<file path="src/rtl/bus_arbiter.sv">
// rtl/bus_arbiter.sv - registered N-master to 1-slave bus arbiter with watchdog
module bus_arbiter #(
   parameter int NUM_MASTERS = 3,
   parameter int ADDR_W      = 32,
   parameter int DATA_W      = 32,
   parameter int RR_MODE     = 1,
   parameter int TIMEOUT     = 255
) (
   input  logic                              clk,
   input  logic                              rst_n,
   input  logic [NUM_MASTERS-1:0]            m_req_valid,
   input  logic [NUM_MASTERS-1:0]            m_req_we,
   input  logic [NUM_MASTERS*ADDR_W-1:0]     m_req_addr,
   input  logic [NUM_MASTERS*DATA_W-1:0]     m_req_data,
   input  logic [NUM_MASTERS*(DATA_W/8)-1:0] m_req_mask,
   output logic [NUM_MASTERS-1:0]            m_res_valid,
   output logic                              m_res_err,
   output logic [DATA_W-1:0]                 m_res_data,
   input  logic                              i_bus_rd_valid,
   input  logic                              i_bus_wr_valid,
   input  logic [DATA_W-1:0]                 i_bus_data,
   output logic                              o_bus_rd,
   output logic                              o_bus_wr,
   output logic [ADDR_W-1:0]                 o_bus_addr,
   output logic [DATA_W/8-1:0]               o_bus_wrmask,
   output logic [DATA_W-1:0]                 o_bus_data
);

   localparam int MASK_W = DATA_W / 8;
   localparam int PTR_W  = (NUM_MASTERS > 1) ? $clog2(NUM_MASTERS) : 1;
   localparam int TMR_W  = (TIMEOUT > 1) ? $clog2(TIMEOUT + 1) : 1;
   localparam logic [TMR_W-1:0] TMO_LAST = (TIMEOUT == 0) ? '0 : TMR_W'(TIMEOUT - 1);

   localparam logic [1:0] ST_IDLE = 2'd0;
   localparam logic [1:0] ST_BUSY = 2'd1;
   localparam logic [1:0] ST_RESP = 2'd2;

   logic [1:0]       state;
   logic [PTR_W-1:0] rr_ptr;
   logic [PTR_W-1:0] gnt_idx;
   logic [TMR_W-1:0] timer;

   int               lo_i;
   int               hi_i;
   int               win_i;
   int               nxt_ptr;
   logic             lo_found;
   logic             hi_found;
   logic             win_we;
   logic [ADDR_W-1:0] win_addr;
   logic [DATA_W-1:0] win_data;
   logic [MASK_W-1:0] win_mask;
   logic             bus_done;
   logic             bus_tmo;

   // lo_* is the lowest requester overall; hi_* the lowest at or above the rr pointer,
   // so round-robin prefers hi_* and wraps to lo_* when nothing sits above the pointer.
   always_comb begin
      lo_found = 1'b0;
      hi_found = 1'b0;
      lo_i     = 0;
      hi_i     = 0;
      for (int i = 0; i < NUM_MASTERS; i++) begin
         if (m_req_valid[i] && !lo_found) begin
            lo_found = 1'b1;
            lo_i     = i;
         end
         if (m_req_valid[i] && (i >= int'(rr_ptr)) && !hi_found) begin
            hi_found = 1'b1;
            hi_i     = i;
         end
      end
      win_i   = ((RR_MODE != 0) && hi_found) ? hi_i : lo_i;
      nxt_ptr = (win_i == NUM_MASTERS - 1) ? 0 : win_i + 1;

      win_we   = 1'b0;
      win_addr = '0;
      win_data = '0;
      win_mask = '0;
      for (int i = 0; i < NUM_MASTERS; i++) begin
         if (i == win_i) begin
            win_we   = m_req_we[i];
            win_addr = m_req_addr[i*ADDR_W +: ADDR_W];
            win_data = m_req_data[i*DATA_W +: DATA_W];
            win_mask = m_req_mask[i*MASK_W +: MASK_W];
         end
      end
   end

   // The strobe for the other direction is deliberately ignored.
   assign bus_done = o_bus_wr ? i_bus_wr_valid : i_bus_rd_valid;
   assign bus_tmo  = (TIMEOUT != 0) && (timer == TMO_LAST);

   always_ff @(posedge clk or negedge rst_n) begin
      if (!rst_n) begin
         state        <= ST_IDLE;
         rr_ptr       <= '0;
         gnt_idx      <= '0;
         timer        <= '0;
         m_res_valid  <= '0;
         m_res_err    <= 1'b0;
         m_res_data   <= '0;
         o_bus_rd     <= 1'b0;
         o_bus_wr     <= 1'b0;
         o_bus_addr   <= '0;
         o_bus_wrmask <= '0;
         o_bus_data   <= '0;
      end else begin
         case (state)
            ST_IDLE: begin
               m_res_valid <= '0;
               m_res_err   <= 1'b0;
               m_res_data  <= '0;
               timer       <= '0;
               if (lo_found) begin
                  gnt_idx      <= PTR_W'(win_i);
                  o_bus_rd     <= ~win_we;
                  o_bus_wr     <= win_we;
                  o_bus_addr   <= win_addr;
                  o_bus_wrmask <= win_we ? win_mask : '0;
                  o_bus_data   <= win_we ? win_data : '0;
                  if (RR_MODE != 0) begin
                     rr_ptr <= PTR_W'(nxt_ptr);
                  end
                  state <= ST_BUSY;
               end
            end
            ST_BUSY: begin
               timer <= timer + 1'b1;
               // A completion in the watchdog's last cycle still counts as success.
               if (bus_done || bus_tmo) begin
                  m_res_valid  <= NUM_MASTERS'(1) << gnt_idx;
                  m_res_err    <= ~bus_done;
                  m_res_data   <= (bus_done && o_bus_rd) ? i_bus_data : '0;
                  o_bus_rd     <= 1'b0;
                  o_bus_wr     <= 1'b0;
                  o_bus_addr   <= '0;
                  o_bus_wrmask <= '0;
                  o_bus_data   <= '0;
                  state        <= ST_RESP;
               end
            end
            ST_RESP: begin
               m_res_valid <= '0;
               m_res_err   <= 1'b0;
               m_res_data  <= '0;
               timer       <= '0;
               state       <= ST_IDLE;
            end
            default: begin
               state <= ST_IDLE;
            end
         endcase
      end
   end

endmodule

</file>
<file path="config.mk">
export PLATFORM = ihp-sg13g2
export DESIGN_NAME = bus_arbiter
export DESIGN_NICKNAME = d
export VERILOG_FILES = /design/src/rtl/bus_arbiter.sv
export SDC_FILE = /design/constraint.sdc
export NUM_CORES = 1
export LEC_CHECK = 0
export BUFFER_PORTS_ARGS = -buffer_cell sg13g2_buf_1
export CAP_MARGIN = 5
export CORE_MARGIN = 24
export CORE_UTILIZATION = 43
export DETAILED_ROUTE_END_ITERATION = 10
export PLACE_DENSITY_LB_ADDON = 0.08
export SLEW_MARGIN = 20
export SYNTH_ARGS = -nofsm -noshare
export SYNTH_HDL_FRONTEND = slang
export SYNTH_SLANG_ARGS = --single-unit
export TNS_END_PERCENT = 30
</file>
<file path="constraint.sdc">
create_clock -name clk -period 1.3 [get_ports clk]
set_clock_uncertainty 0.15 [all_clocks]
set_input_delay 0.325 -clock clk [delete_from_list [all_inputs] [get_ports clk]]
set_output_delay 0.325 -clock clk [all_outputs]
set_load 0.005 [all_outputs]
</file>
==> run_summary.xml <==
<?xml version="1.0" encoding="UTF-8"?>
<metrics>
  <group name="status">
    <metric name="status" unit="">finished with violations</metric>
    <metric name="failed_checks" unit="">max-fanout violations, negative setup slack</metric>
  </group>
  <group name="sta">
    <metric name="holdWs" unit="ns">0.0237</metric>
    <metric name="post-route-period-util" unit="%">104</metric>
    <metric name="drv_fanout" unit="">1</metric>
    <metric name="tightest_slew" unit="ns">0.225</metric>
    <metric name="final_max_slew_viol_count" unit="">0</metric>
    <metric name="postLayoutSetupSlackWorst" unit="ns">-0.0504</metric>
    <metric name="grt_setup_unrepaired" unit="">yes</metric>
    <metric name="maximum_operating_frequency" unit="MHz">741</metric>
    <metric name="setup_violations" unit="">74</metric>
    <metric name="period_needed" unit="ns">1.35</metric>
    <metric name="report.final.hold_viol_count" unit="">0</metric>
    <metric name="worst_slew_margin_rel" unit="%">91.0</metric>
  </group>
  <group name="power">
    <metric name="power_density_cells" unit="nW/um^2">1020</metric>
    <metric name="ir_worst_vdd" unit="mV">13.7</metric>
    <metric name="design_power_total" unit="W">0.0186</metric>
    <metric name="power.leakage" unit="nW">637</metric>
  </group>
  <group name="place">
    <metric name="gp_routability_congestion" unit="">0.622</metric>
    <metric name="dp.cells" unit="">1131</metric>
    <metric name="post-dp-hpwl" unit="mm">29.0</metric>
    <metric name="buffer_ports.inserted" unit="">351</metric>
  </group>
  <group name="finish">
    <metric name="area.growth.synth_to_final" unit="%">61.2</metric>
    <metric name="multi_input_area" unit="sq um">4080</metric>
    <metric name="finalNonFillerCells" unit="">1224</metric>
    <metric name="post_route_cells_drive_above_1_share" unit="%">18.9</metric>
    <metric name="nNetsFinal" unit="">1463</metric>
    <metric name="fill_cell_total_of_the_finished_layout" unit="">1214</metric>
    <metric name="utilization" unit="%">70.7</metric>
    <metric name="insertedDiodeCount" unit="">0</metric>
    <metric name="area.sequential" unit="sq um">5840</metric>
  </group>
  <group name="critical_path">
    <metric name="path_depth" unit="">8</metric>
    <metric name="crit_path_top_delay_cell" unit="">dfrbpq_2</metric>
    <metric name="critPathMaxStageDelay" unit="ns">0.19</metric>
    <metric name="rr_startpoint" unit="">o_bus_wr$_DFFE_PN0P_</metric>
    <metric name="regToRegEndpoint" unit="">o_bus_data[22]$_DFFE_PN0P_</metric>
    <metric name="required" unit="ns">1.37</metric>
    <metric name="crit_arrival" unit="ns">1.42</metric>
    <metric name="ff2ff_path_depth" unit="">8</metric>
    <metric name="cp_top_family" unit="">buffers and inverters</metric>
    <metric name="crit_start" unit="">o_bus_wr$_DFFE_PN0P_</metric>
    <metric name="cp_num_buf_inv" unit="">3</metric>
    <metric name="crit_path_start_kind" unit="">flop</metric>
    <metric name="timing.critical_path.fanout_max" unit="">8</metric>
    <metric name="worstPathCellList" unit="">mux2_1 &gt; nand2b_2 &gt; o21ai_1 &gt; buf_8 &gt; buf_16 &gt; buf_16 &gt; nand2_2 &gt; o21ai_1</metric>
    <metric name="setup.worst_path.end_class" unit="">flop</metric>
    <metric name="critPathKind" unit="">flop to flop</metric>
    <metric name="r2r_setup_slack" unit="ns">-0.05</metric>
    <metric name="critical_path_sink" unit="">o_bus_data[22]$_DFFE_PN0P_</metric>
  </group>
  <group name="global_routing">
    <metric name="grt_max_degree" unit="">17</metric>
    <metric name="wire_length_of_the_first_global_routing_pass" unit="mm">52.1</metric>
    <metric name="global_route.usage.total" unit="%">10.5</metric>
    <metric name="antenna_found_initial" unit="">0</metric>
    <metric name="grt_overflow_total" unit="">0</metric>
    <metric name="grt_pass1_vias" unit="">7163</metric>
  </group>
  <group name="synthesis">
    <metric name="netlist.area_leader.share" unit="%">51.8</metric>
    <metric name="post_synth_num_cell_types" unit="">32</metric>
    <metric name="synth_area_leader_cell" unit="">dfrbpq_1</metric>
    <metric name="post_synth_main_area_contributors" unit="">dfrbpq_1, a221oi_1, o21ai_1</metric>
    <metric name="netlist_area" unit="sq um">11300</metric>
    <metric name="synth.net_count" unit="">912</metric>
    <metric name="gate_count_post_synth" unit="">666</metric>
    <metric name="syn-mean-instance-area" unit="sq um">16.9</metric>
    <metric name="ys_ff_latch" unit="">119</metric>
    <metric name="part_of_the_yosys_area_used_for_sequential_elements" unit="%">51.8</metric>
    <metric name="synth.yosys.warnings" unit="">1</metric>
  </group>
  <group name="die">
    <metric name="fp.dieW" unit="microns">210</metric>
    <metric name="core" unit="sq um">25700</metric>
    <metric name="floorplan.die.height" unit="microns">210</metric>
    <metric name="initial_core_util" unit="%">43.9</metric>
    <metric name="n_tap_cell" unit="">0</metric>
    <metric name="fp-row-count" unit="">42</metric>
    <metric name="io_pins" unit="">352</metric>
    <metric name="dieArea" unit="sq um">44000</metric>
  </group>
  <group name="detailed_routing">
    <metric name="drtIter0Drc" unit="">299</metric>
    <metric name="viasPerCell" unit="">5.57</metric>
    <metric name="drtAntennaViolNets" unit="">0</metric>
    <metric name="final_routed_wire_length_divided_by_cell_count" unit="microns">29.4</metric>
    <metric name="detailroute.via_count" unit="">6816</metric>
    <metric name="drc" unit="">0</metric>
    <metric name="drt_pre_antenna_iters" unit="">4</metric>
    <metric name="finalWirelength" unit="mm">36.0</metric>
  </group>
  <group name="clocking">
    <metric name="clock_tree.htree_level_count" unit="">5</metric>
    <metric name="max-clock-path-buffers" unit="">3</metric>
    <metric name="cts_num_sinks" unit="">119</metric>
    <metric name="tritoncts.num_buffers" unit="">49</metric>
    <metric name="cts_root_buffer" unit="">buf_8</metric>
    <metric name="tritoncts" unit="">done</metric>
    <metric name="clk_latency" unit="ns">0.36</metric>
    <metric name="cts.clk_slew.worst_paths" unit="ns">0.03</metric>
  </group>
  <group name="job">
    <metric name="maxCapViolCount" unit="">0</metric>
  </group>
  <group name="min_path">
    <metric name="hold_path_class" unit="">input port to flop</metric>
  </group>
</metrics>
## synth_stat cells
master,count
buf_16,4
xor2_1,5
mux2_1,3
xnor2_1,2
a21o_2,1
nand3b_1,4
inv_1,104
o21ai_1,80
and3_1,3
buf_4,13
nor2_2,1
nor3_1,2
buf_2,17
a21o_1,2
nor2_1,10
a21oi_1,70
buf_1,9
buf_8,16
nand2_1,79
nor2b_2,2
nand2b_1,2
a22oi_1,33
and2_1,1
nor3_2,1
nand3_1,4
or2_1,2
and4_1,1
nor2b_1,4
nand2b_2,2
a221oi_1,69
a21oi_2,1
dfrbpq_1,119
## per-layer routing
layer / up-vias / track usage (%) / routed length [microns] / part of all wire (%)
Metal1: 3549 / - / - / -
Metal2: 3096 / 26.4 / 19100 / 53
Metal4: 0 / 0.168 / 1210 / 3.3
Metal5: - / 0 / 0 / 0
Metal3: 171 / 16.4 / 15800 / 44
## per-stage QoR
stage	area [sq um]	setup slack (ns)	setup TNS (ns)
2_1_floorplan	11300	-0.00437	-0.116
3_3_place_gp	15100	-0.272	-19.30
3_5_place_dp	15200	-0.410	-24.90
4_1_cts	17500	-0.0362	-0.845
5_1_grt	18200	-0.109	-7.12
6_report	18200	-0.0504	-1.86
## worst register-to-register path, stage by stage (launching register included)
cell,delay (ns)
dfrbpq_2,0.19
mux2_1,0.19
nand2b_2,0.14
o21ai_1,0.14
buf_8,0.15
buf_16,0.10
buf_16,0.07
nand2_2,0.05
o21ai_1,0.04
## worst min-delay path by stage
| stage | startpoint | depth (start not counted) | slack, ns | endpoint |
|---|---|---|---|---|
| 5_1_grt | i_bus_data[10] | 3 | 0.008 | m_res_data[10]$_DFFE_PN0P_ |
| 3_5_place_dp | o_bus_data[12]$_DFFE_PN0P_ | 2 | 0.12 | o_bus_data[12]$_DFFE_PN0P_ |
| 3_3_place_gp | o_bus_addr[20]$_DFFE_PN0P_ | 2 | 0.12 | o_bus_addr[20]$_DFFE_PN0P_ |
| 6_report | i_bus_data[28] | 3 | 0.02 | m_res_data[28]$_DFFE_PN0P_ |
| 2_1_floorplan | o_bus_data[11]$_DFFE_PN0P_ | 2 | 0.12 | o_bus_data[11]$_DFFE_PN0P_ |
| 4_1_cts | i_bus_data[28] | 3 | 0.001 | m_res_data[28]$_DFFE_PN0P_ |
## power breakdown
group          internal, W  total, W  switching (W)
registers          0.00662   0.00705       0.000432
clock network      0.00366   0.00513        0.00147
logic              0.00365   0.00643        0.00278
total               0.0139    0.0186        0.00468
## cells in the final DEF, fill, tap and decap left out, types with 11 or more instances in the layout
| cell | count |
|---|---|
| o21ai_1 | 80 |
| buf_2 | 33 |
| buf_1 | 419 |
| buf_4 | 11 |
| nand2_2 | 42 |
| a21oi_1 | 65 |
| nand2_1 | 37 |
| inv_1 | 112 |
| buf_8 | 89 |
| a22oi_1 | 33 |
| buf_16 | 38 |
| dlygate4sd3_1 | 18 |
| a221oi_1 | 69 |
| dfrbpq_1 | 116 |
## state kept, by name, indices dropped and copies added (netlist names)
register,cells
m_res_data,32
gnt_idx,1
rr_ptr,2
m_res_valid,3
o_bus_rd,1
o_bus_addr,32
o_bus_data,32
m_res_err,1
state,2
o_bus_wr,1
timer,8
o_bus_wrmask,4
## timing repair
item                                   CTS  global route
setup buffers                           10             7
pin swaps                               23            41
endpoints found under the hold margin   18             0
setup endpoints to repair               94           105
resized for setup                       60            67
hold buffers                            18             0
## kinds of logic (layout without fill, tap and decap cells)
kind of cell | after synthesis | after routing | synth area share, %
AO/OA/AOI/OAI | 256 | 256 | 24.6
buffers and inverters | 163 | 721 | 13.6
flip-flops | 119 | 119 | 51.8
AND/OR/NAND/NOR | 118 | 118 | 8.59
XOR/XNOR | 7 | 7 | 0.902
multiplexers | 3 | 3 | 0.483
## final cells by class
| class | count | area share, % |
|---|---|---|
| repair buffers | 559 | 33.7 |
| inverters | 104 | 3.15 |
| clock buffers | 49 | 8.29 |
| multi-input cells | 384 | 22.5 |
| clock inverters | 9 | 0.270 |
| flip-flops and latches | 119 | 32.1 |
Power figures use the tool's default switching activity.
